**config.mk**
```make
export PLATFORM = ihp-sg13g2
export DESIGN_NAME = registro_pipe
export DESIGN_NICKNAME = d
export VERILOG_FILES = /design/src/rtl/registro_pipe_pkg.sv /design/src/rtl/registro_pipe_stage.sv /design/src/rtl/registro_pipe.sv
export SDC_FILE = /design/constraint.sdc
export NUM_CORES = 1
export LEC_CHECK = 0
export ABC_AREA = 1
export BUFFER_PORTS_ARGS = -buffer_cell sg13g2_buf_2
export CAP_MARGIN = 20
export CORE_AREA = 18 18 150 153
export CTS_BUF_LIST = sg13g2_buf_4 sg13g2_buf_8
export DETAILED_ROUTE_END_ITERATION = 10
export DIE_AREA = 0 0 168 171
export HOLD_SLACK_MARGIN = 0.05
export PLACE_DENSITY = 0.58
export SETUP_SLACK_MARGIN = 0.4
export SYNTH_ARGS = -nofsm -noshare
export SYNTH_HDL_FRONTEND = slang
export SYNTH_SLANG_ARGS = --single-unit
export TNS_END_PERCENT = 50
```
**constraint.sdc**
```tcl
create_clock -name clk -period 1.8 [get_ports clk]
set_input_delay 0.27 -clock clk [delete_from_list [all_inputs] [get_ports clk]]
set_output_delay 0.27 -clock clk [all_outputs]
set_load 0.1 [all_outputs]
```
**src/rtl/registro_pipe_pkg.sv**
```systemverilog
// Shared definitions for the registro_pipe elastic register chain.
//   DefaultWidth    : default data width of a stage
//   DefaultResetVal : default value loaded into stage data registers on reset
//   occ_width()     : bit width needed to count 0..depth valid stages
package registro_pipe_pkg;

  localparam int unsigned DefaultWidth = 32;

  localparam logic [DefaultWidth-1:0] DefaultResetVal = '0;

  // Width of a counter that must represent every value from 0 to depth inclusive.
  function automatic int unsigned occ_width(input int unsigned depth);
    return $clog2(depth + 1);
  endfunction

endpackage

```
**src/rtl/registro_pipe_stage.sv**
```systemverilog
// Single elastic register stage with valid/ready handshake and synchronous flush.
// Ports:
//   clk      : rising-edge clock
//   reset    : asynchronous active-low reset (valid cleared, data to RESET_VAL)
//   flush    : synchronous clear of the valid bit; data is kept
//   up_valid : upstream stage (or block input) holds a word
//   up_data  : upstream word
//   dn_ready : downstream stage (or block output) can take this stage's word
//   rdy      : this stage can take a word this cycle
//   valid    : this stage holds a word
//   data     : word held by this stage
module registro_pipe_stage
  import registro_pipe_pkg::*;
#(
  parameter int unsigned      WIDTH     = DefaultWidth,
  parameter logic [WIDTH-1:0] RESET_VAL = WIDTH'(DefaultResetVal)
) (
  input  logic             clk,
  input  logic             reset,
  input  logic             flush,
  input  logic             up_valid,
  input  logic [WIDTH-1:0] up_data,
  input  logic             dn_ready,
  output logic             rdy,
  output logic             valid,
  output logic [WIDTH-1:0] data
);

  logic             valid_q, valid_d;
  logic [WIDTH-1:0] data_q, data_d;

  // Empty, or the current word leaves this cycle: the ready path is purely combinational.
  assign rdy = !valid_q || dn_ready;

  always_comb begin
    valid_d = valid_q;
    data_d  = data_q;
    if (flush) begin
      valid_d = 1'b0;
    end else if (rdy) begin
      // Draining without refill clears valid but leaves the stale data in place.
      valid_d = up_valid;
      if (up_valid) begin
        data_d = up_data;
      end
    end
  end

  always_ff @(posedge clk or negedge reset) begin
    if (!reset) begin
      valid_q <= 1'b0;
      data_q  <= RESET_VAL;
    end else begin
      valid_q <= valid_d;
      data_q  <= data_d;
    end
  end

  assign valid = valid_q;
  assign data  = data_q;

endmodule

```
**src/rtl/registro_pipe.sv**
```systemverilog
// Chain of DEPTH elastic register stages with valid/ready handshake, synchronous
// flush and a registered occupancy count.
// Ports:
//   clk       : rising-edge clock
//   reset     : asynchronous active-low reset
//   flush     : synchronous clear of all stage valids (blocks input that cycle)
//   in_valid  : upstream word valid
//   in_data   : upstream word
//   in_ready  : block accepts in_data this cycle
//   out_valid : last stage holds a word
//   out_data  : data of the last stage
//   out_ready : downstream accepts out_data
//   occupancy : number of valid stages
module registro_pipe
  import registro_pipe_pkg::*;
#(
  parameter int unsigned      WIDTH     = DefaultWidth,
  parameter int unsigned      DEPTH     = 2,
  parameter logic [WIDTH-1:0] RESET_VAL = WIDTH'(DefaultResetVal)
) (
  input  logic                         clk,
  input  logic                         reset,
  input  logic                         flush,
  input  logic                         in_valid,
  input  logic [WIDTH-1:0]             in_data,
  output logic                         in_ready,
  output logic                         out_valid,
  output logic [WIDTH-1:0]             out_data,
  input  logic                         out_ready,
  output logic [occ_width(DEPTH)-1:0]  occupancy
);

  localparam int unsigned OccW = occ_width(DEPTH);

  logic [DEPTH-1:0] stg_valid;
  logic [DEPTH-1:0] stg_rdy;
  logic [DEPTH-1:0] stg_up_valid;
  logic [DEPTH-1:0] stg_dn_ready;
  logic [WIDTH-1:0] stg_up_data [DEPTH];
  logic [WIDTH-1:0] stg_data    [DEPTH];

  for (genvar i = 0; i < DEPTH; i++) begin : g_stage
    if (i == 0) begin : g_first
      assign stg_up_valid[i] = in_valid;
      assign stg_up_data[i]  = in_data;
    end else begin : g_inner
      assign stg_up_valid[i] = stg_valid[i-1];
      assign stg_up_data[i]  = stg_data[i-1];
    end

    if (i == DEPTH - 1) begin : g_last
      assign stg_dn_ready[i] = out_ready;
    end else begin : g_mid
      assign stg_dn_ready[i] = stg_rdy[i+1];
    end

    registro_pipe_stage #(
      .WIDTH     (WIDTH),
      .RESET_VAL (RESET_VAL)
    ) u_stage (
      .clk      (clk),
      .reset    (reset),
      .flush    (flush),
      .up_valid (stg_up_valid[i]),
      .up_data  (stg_up_data[i]),
      .dn_ready (stg_dn_ready[i]),
      .rdy      (stg_rdy[i]),
      .valid    (stg_valid[i]),
      .data     (stg_data[i])
    );
  end

  assign in_ready  = stg_rdy[0] && !flush;
  assign out_valid = stg_valid[DEPTH-1];
  assign out_data  = stg_data[DEPTH-1];

  // Occupancy tracks words entering and leaving; internal bubbles do not change it.
  logic            accept, emit;
  logic [OccW-1:0] occ_q, occ_d;

  assign accept = in_valid && in_ready;
  assign emit   = out_valid && out_ready;

  always_comb begin
    occ_d = occ_q;
    if (flush) begin
      occ_d = '0;
    end else if (accept && !emit) begin
      occ_d = occ_q + OccW'(1);
    end else if (emit && !accept) begin
      occ_d = occ_q - OccW'(1);
    end
  end

  always_ff @(posedge clk or negedge reset) begin
    if (!reset) begin
      occ_q <= '0;
    end else begin
      occ_q <= occ_d;
    end
  end

  assign occupancy = occ_q;

endmodule

```
==> results.cfg, run 1 <==
[outcome]
run_status = finished with violations
violations = max-fanout violations

[cells_and_area]
most-common-layout-cells = sg13g2_buf_2 (72), sg13g2_dfrbpq_1 (68), sg13g2_inv_1 (43)
final_area_um2 = 6170
ant_cells = 0
area_growth_pct = 21.5
fraction_of_layout_cells_with_a_size_suffix_above_1_pct = 25.6
mostFrequentLayoutCell = sg13g2_buf_2
fillerInstances = 1148
design.final.nets = 410

[die]
core_um2 = 17400
pin_count = 73
start_util_pct = 29.2
rows = 35
die_area_um2 = 28700
floorplan.die.width_um = 168
floorplan.tapcells = 0
floorplan.die.height_um = 171

[global_routing]
grt.total_usage_pct = 4.61
first_global_vias = 2161
maximum_number_of_pins_on_one_net_before_global_route_repair = 17
initial_antenna_violation_count = 0
overflow_left_after_global_routing = 0
grt_pass1_wl_mm = 14.2

[route]
wire_per_inst_um = 23.4
vias_per_cell = 5.17
drt_first_pass_iters = 4
drt-total-wl_mm = 8.98
drtIter0Drc = 61
antenna_violating_nets_post_route = 0
vias = 1980
drc = 0

[min_path]
timing.hold.worst.start = in_data[6]
timing.hold.worst_endpoint = g_stage[0].u_stage.data[6]
holdPathStages = 3
hold_path_class = in2reg

[sta]
hold-worst-slack_ns = 0.113
worst_slew_pin_slew_ns = 0.226
clock-skew-final_ns = 0.00306
finalSetupViolCount = 0
fmaxAchievable_mhz = 787
fanout_violations = 1
final_count_of_hold_timing_violations = 0
finalCriticalPeriod_ns = 1.27
timing.max_slew.rel_slack_pct = 91.0
rsz0062_at_grt = no
layout_worst_path_cycle_share_pct = 70.6
max_slew_violations = 0
totalNegativeSetupSlack_ns = 0

[synth]
synth.net_count = 297
synth.yosys.seq_area_share_pct = 65.6
syn_area_um2 = 5070
main_combinational_cell_family_by_area_after_synthesis = simple AND/OR/NAND/NOR gates
synth-compound-area-share_pct = 10.9
simple_gate_fraction_of_synth_area_pct = 11.4
netlist_instances = 260
synthesis.yosys.warnings = 1
synth.area.mux_share_pct = 2.22
yosys.cell_types.count = 21
postSynthRegisterBits = 68
synth.avg_cell_area_um2 = 19.5
yosys.area_share.xor_xnor_pct = 0.572

[clock_tree]
postCtsSetupBuffers = 0
cts_htree_levels = 4
cts_made_buffers = 17
clock_latency_of_the_later_clocked_register_in_the_worst_skew_pair_ns = 0.33
clk_transition_reported_paths_ns = 0.03
clock_tree.buffer_depth = 2
postCtsResizedCells = 0
cts_root_buffer = sg13g2_buf_4
cts.hold.buffers_added = 0
cts_tree = built
clock_sink_count = 68

[place]
place.gp.congestion = 0.486
dpl_cell_area_um2 = 5710
placement.io_buffers = 72
dp_hpwl_mm = 6.95

[worst_setup_path]
crit_path_largest_cell_delay_ns = 0.20
arrival_ns = 1.00
critPathSlowestCell = sg13g2_dfrbpq_1
crit_path_start_kind = register
regToRegSetupSlack_ns = 0.71
cp.required_ns = 1.53
end_kind = primary output
worstSetupPathType = reg2out
critPathBufInv = 1
path_cells = nand3_1 > nor2b_2 > buf_2
cpLargestDelayFamily = simple AND/OR/NAND/NOR gates
worstReg2RegEnd = g_stage[0].u_stage.data[20]
r2r_cells = 6
reg2reg_from = g_stage[1].u_stage.valid
critical_path.max_fanout = 4

[power_and_ir_drop]
power-per-cell-area_nw_per_um2 = 744
maximum_ir_drop_on_the_vdd_rail_uv = 4670
leakagePower_nw = 733

[flow_run]
drv.max_cap_violation_count = 0
-- per-stage QoR --
stage	util (%)	power, mW	std cells	setup WS (ns)
floorplan	-	3.25	260	0.573
global placement	32.8	3.48	354	0.580
detailed placement	32.8	3.49	354	0.550
CTS	35.4	4.64	383	0.511
global route	35.4	4.77	383	0.453
finish	35.4	4.58	383	0.529
-- layer usage --
layer   track usage, %  wire (um)  vias to the layer above
Metal1               -          -                     1122
Metal2            11.0       4740                      854
Metal3            7.79       4220                        4
Metal4               0         15                        0
Metal5               0          0                        -
-- worst min-delay path: cells and delay by family --
family | cells | cell delay (ns)
buffers and inverters | 1 | 0.05
AND/OR/NAND/NOR | 1 | 0.03
AO/OA/AOI/OAI | 1 | 0.03
-- worst max-delay path by stage --
stage | from | to | slack (ns) | cells past startpoint
2_1_floorplan | g_stage[1].u_stage.valid | in_ready | 0.57 | 2
3_3_place_gp | out_ready | g_stage[1].u_stage.data[20] | 0.58 | 8
3_5_place_dp | out_ready | g_stage[0].u_stage.data[20] | 0.55 | 8
4_1_cts | g_stage[1].u_stage.valid | in_ready | 0.51 | 3
5_1_grt | g_stage[1].u_stage.valid | in_ready | 0.45 | 3
6_report | g_stage[1].u_stage.valid | in_ready | 0.53 | 3
-- registers in the layout (all words and copies together), names as in the netlist --
register / count
g_stage.u_stage.data: 64
g_stage.u_stage.valid: 2
occupancy: 2
-- power by group --
part           internal, mW  switching (mW)
clock network         0.689           0.441
logic                 0.215           0.814
registers              2.35          0.0731
-- cells in the mapped netlist, drive strengths merged --
cell | number | share of area, %
nand2 | 39 | 5.7
buf | 14 | 5.6
o21ai | 29 | 5.2
nor2 | 31 | 4.6
nand3 | 2 | 0.36
xnor2 | 2 | 0.57
nand2b | 2 | 0.36
inv | 33 | 3.7
a21oi | 32 | 5.7
mux2 | 6 | 2.2
dfrbpq | 68 | 66
nor2b | 1 | 0.18
and2 | 1 | 0.18
-- logic make-up (layout without fill, tap and decap cells) --
logic type	Yosys count	in the layout
XOR/XNOR	2	2
multiplexers	6	6
AO/OA/AOI/OAI	61	61
buffers and inverters	47	170
AND/OR/NAND/NOR	76	76
flip-flops	68	68
-- area by class of cell --
type                    instances  area, um^2  share of cell area (%)
flip-flops and latches         68        3330                    54.0
inverters                      33         187                    3.03
clock buffers                  17         392                    6.36
clock inverters                12        65.3                    1.06
repair buffers                108         914                    14.8
multi-input cells             145        1280                    20.7
Note: power is estimated with default switching activity, not from simulation.
==> run 2, diff against run 1 <==
clock period = 1.25 ns   (was 1.8 ns; I/O delays follow)
==> run 2 against run 1 <==
Net effect:
- the flow still finishes with violations (max-fanout violations)
- critical path type is now reg2reg
- critical endpoint is now g_stage[0].u_stage.data[3]
- design area is 29% higher
- hold slack worse by 0.029 ns
- via count is 10% higher
- flip-flop and latch count stayed put
- sequential power is 48% higher
- wire length is 11% higher
- global-route usage is 0.27 points higher
==> results.cfg, run 2 (synthesis results as in run 1) <==
[sta]
clock-skew-final_ns = 0.00568
rsz0062_at_grt = yes
final_count_of_hold_timing_violations = 0
finalSetupViolCount = 0
hold-worst-slack_ns = 0.0834
fanout_violations = 1
finalCriticalPeriod_ns = 1.03
timing.max_slew.rel_slack_pct = 90.9
worst_slew_pin_slew_ns = 0.229
final_worst_path_setup_slack_ns = 0.216
fmaxAchievable_mhz = 967
layout_worst_path_cycle_share_pct = 82.7
max_slew_violations = 0
totalNegativeSetupSlack_ns = 0

[die]
die_area_um2 = 28700
floorplan.die.height_um = 171
pin_count = 73
rows = 35
core_um2 = 17400
floorplan.die.width_um = 168
floorplan.tapcells = 0
start_util_pct = 29.2

[power_and_ir_drop]
power_frac_comb_pct = 27.9
power-per-cell-area_nw_per_um2 = 908
cellInternalPower_mw = 5.23
maximum_ir_drop_on_the_vdd_rail_uv = 8340
pwr-share-clk_pct = 22.4
p_sw_share_pct = 27.8
p_switching_mw = 2.01
leakagePower_nw = 671
power_share_of_the_sequential_group_pct = 49.6

[worst_setup_path]
end_kind = register
path_cells = nand3_1 > buf_1 > buf_1 > buf_2 > nand2_2 > buf_8 > buf_1 > buf_8 > nor2_1 > a21oi_1
critPathSlowestCell = sg13g2_dfrbpq_2
worstSetupPathType = reg2reg
crit_path_largest_cell_delay_ns = 0.19
critical_path_depth = 10
critical_path.max_fanout = 6
arrival_ns = 1.25
cpLargestDelayFamily = buffers and inverters
r2r_cells = 10
critPathBufInv = 6
crit_path_start_kind = register
crit_top_cell = sg13g2_buf_1
cp.required_ns = 1.46

[clock_tree]
clock_tree.buffer_depth = 2
clock_sink_count = 68
cts_tree = built
clk_transition_reported_paths_ns = 0.03
cts_made_buffers = 17
clock_latency_of_the_later_clocked_register_in_the_worst_skew_pair_ns = 0.33
cts_htree_levels = 4
cts_root_buffer = sg13g2_buf_4

[global_routing]
initial_antenna_violation_count = 0
grt.total_usage_pct = 4.88
globalRoutemetal4Util_pct = 0
first_global_vias = 2298
overflow_left_after_global_routing = 0
maximum_number_of_pins_on_one_net_before_global_route_repair = 17
grt.metal3_usage_pct = 7.48
grt_util_metal2_pct = 12.7
grt_pass1_wl_mm = 15.1
global_route.peak_usage_layer = Metal2

[cells_and_area]
regArea_um2 = 3380
fraction_of_layout_cells_with_a_size_suffix_above_1_pct = 39.6
area_growth_pct = 57.2
ant_cells = 0
final_area_um2 = 7980
most-common-layout-cells = sg13g2_buf_8 (60), sg13g2_buf_2 (47), sg13g2_inv_1 (45)
largest_register_ff_count = 64
mostFrequentLayoutCell = sg13g2_buf_8
multi_input_area_um2 = 1360
fillerInstances = 1004
design.final.nets = 463

[place]
place.gp.congestion = 0.481
dpl_worst_slack_ns = 0.187
dpl_cell_area_um2 = 5890
dp_hpwl_mm = 7.13
placement.io_buffers = 72

[min_path]
hold_path_class = in2reg
holdPathStages = 4

[route]
antenna_violating_nets_post_route = 0
wire_per_inst_um = 22.6
drt-total-wl_mm = 9.92
vias_per_cell = 4.96
drtIter0Drc = 70
drt_first_pass_iters = 4
drc = 0
vias = 2178

[outcome]
violations = max-fanout violations
run_status = finished with violations

[flow_run]
drv.max_cap_violation_count = 0
run 2: cell count changes in the layout (fill, tap and decap cells not counted), moves of 2 or more:
cell	before	now
sg13g2_nor2_2	2	13
sg13g2_buf_2	72	47
sg13g2_a21oi_1	32	25
sg13g2_inv_1	43	45
sg13g2_nor2_1	29	18
sg13g2_dfrbpq_1	68	39
sg13g2_dlygate4sd3_1	0	33
sg13g2_buf_16	0	8
sg13g2_dfrbpq_2	0	29
sg13g2_a21oi_2	0	7
sg13g2_buf_1	36	29
sg13g2_buf_8	16	60
run 2: per-layer routing:
layer,routed length (um),share of wire [%]
Metal2,5700,57
Metal3,4200,42
Metal4,23,0.23
Metal5,0,0
run 2: power by group through the flow:
| stage | combinational, mW | clock, mW | sequential [mW] |
|---|---|---|---|
| floorplan | 0.286 | 0 | 4.40 |
| global placement | 1.53 | 0 | 3.52 |
| detailed placement | 1.54 | 0 | 3.52 |
| CTS | 1.94 | 1.68 | 3.59 |
| global route | 2.12 | 1.78 | 3.63 |
| finish | 2.03 | 1.63 | 3.60 |
run 2: final cells by class:
type,instances,share of cell area (%)
clock buffers,17,4.91
clock inverters,15,1.02
inverters,33,2.36
multi-input cells,145,17.0
flip-flops and latches,68,42.4
repair buffers,161,32.3
run 2: worst paths after layout:
| path | from | endpoint | slack, ns |
|---|---|---|---|
| max | g_stage[1].u_stage.valid | g_stage[0].u_stage.data[3] | 0.22 |
| min | out_ready | g_stage[1].u_stage.valid | 0.08 |
| max reg2reg | g_stage[1].u_stage.valid | g_stage[0].u_stage.data[3] | 0.22 |
| min reg2reg | g_stage[1].u_stage.data[16] | g_stage[1].u_stage.data[16] | 0.29 |
| max in group asynchronous | reset | g_stage[1].u_stage.data[19] | 0.81 |
| min in group asynchronous | reset | g_stage[1].u_stage.data[3] | 0.10 |
run 2: through the flow:
step	power (mW)	utilization, %	instances
after floorplan	4.68	-	260
after global placement	5.05	33.8	352
after detailed placement	5.07	33.8	352
after CTS	7.21	42.8	422
after global routing	7.53	45.9	439
final	7.25	45.9	439
run 2: what timing repair did:
action	4_1_cts	5_1_grt
hold buffers	31	2
resized for setup	90	47
setup endpoints to repair	88	102
setup buffers	7	15
hold endpoints to repair	31	2
pin swaps	1	3
run 2: worst min-delay path: cells and delay by family:
kind	cells	cell delay [ns]
AO/OA/AOI/OAI	1	0.06
buffers and inverters	2	0.10
AND/OR/NAND/NOR	1	0.04
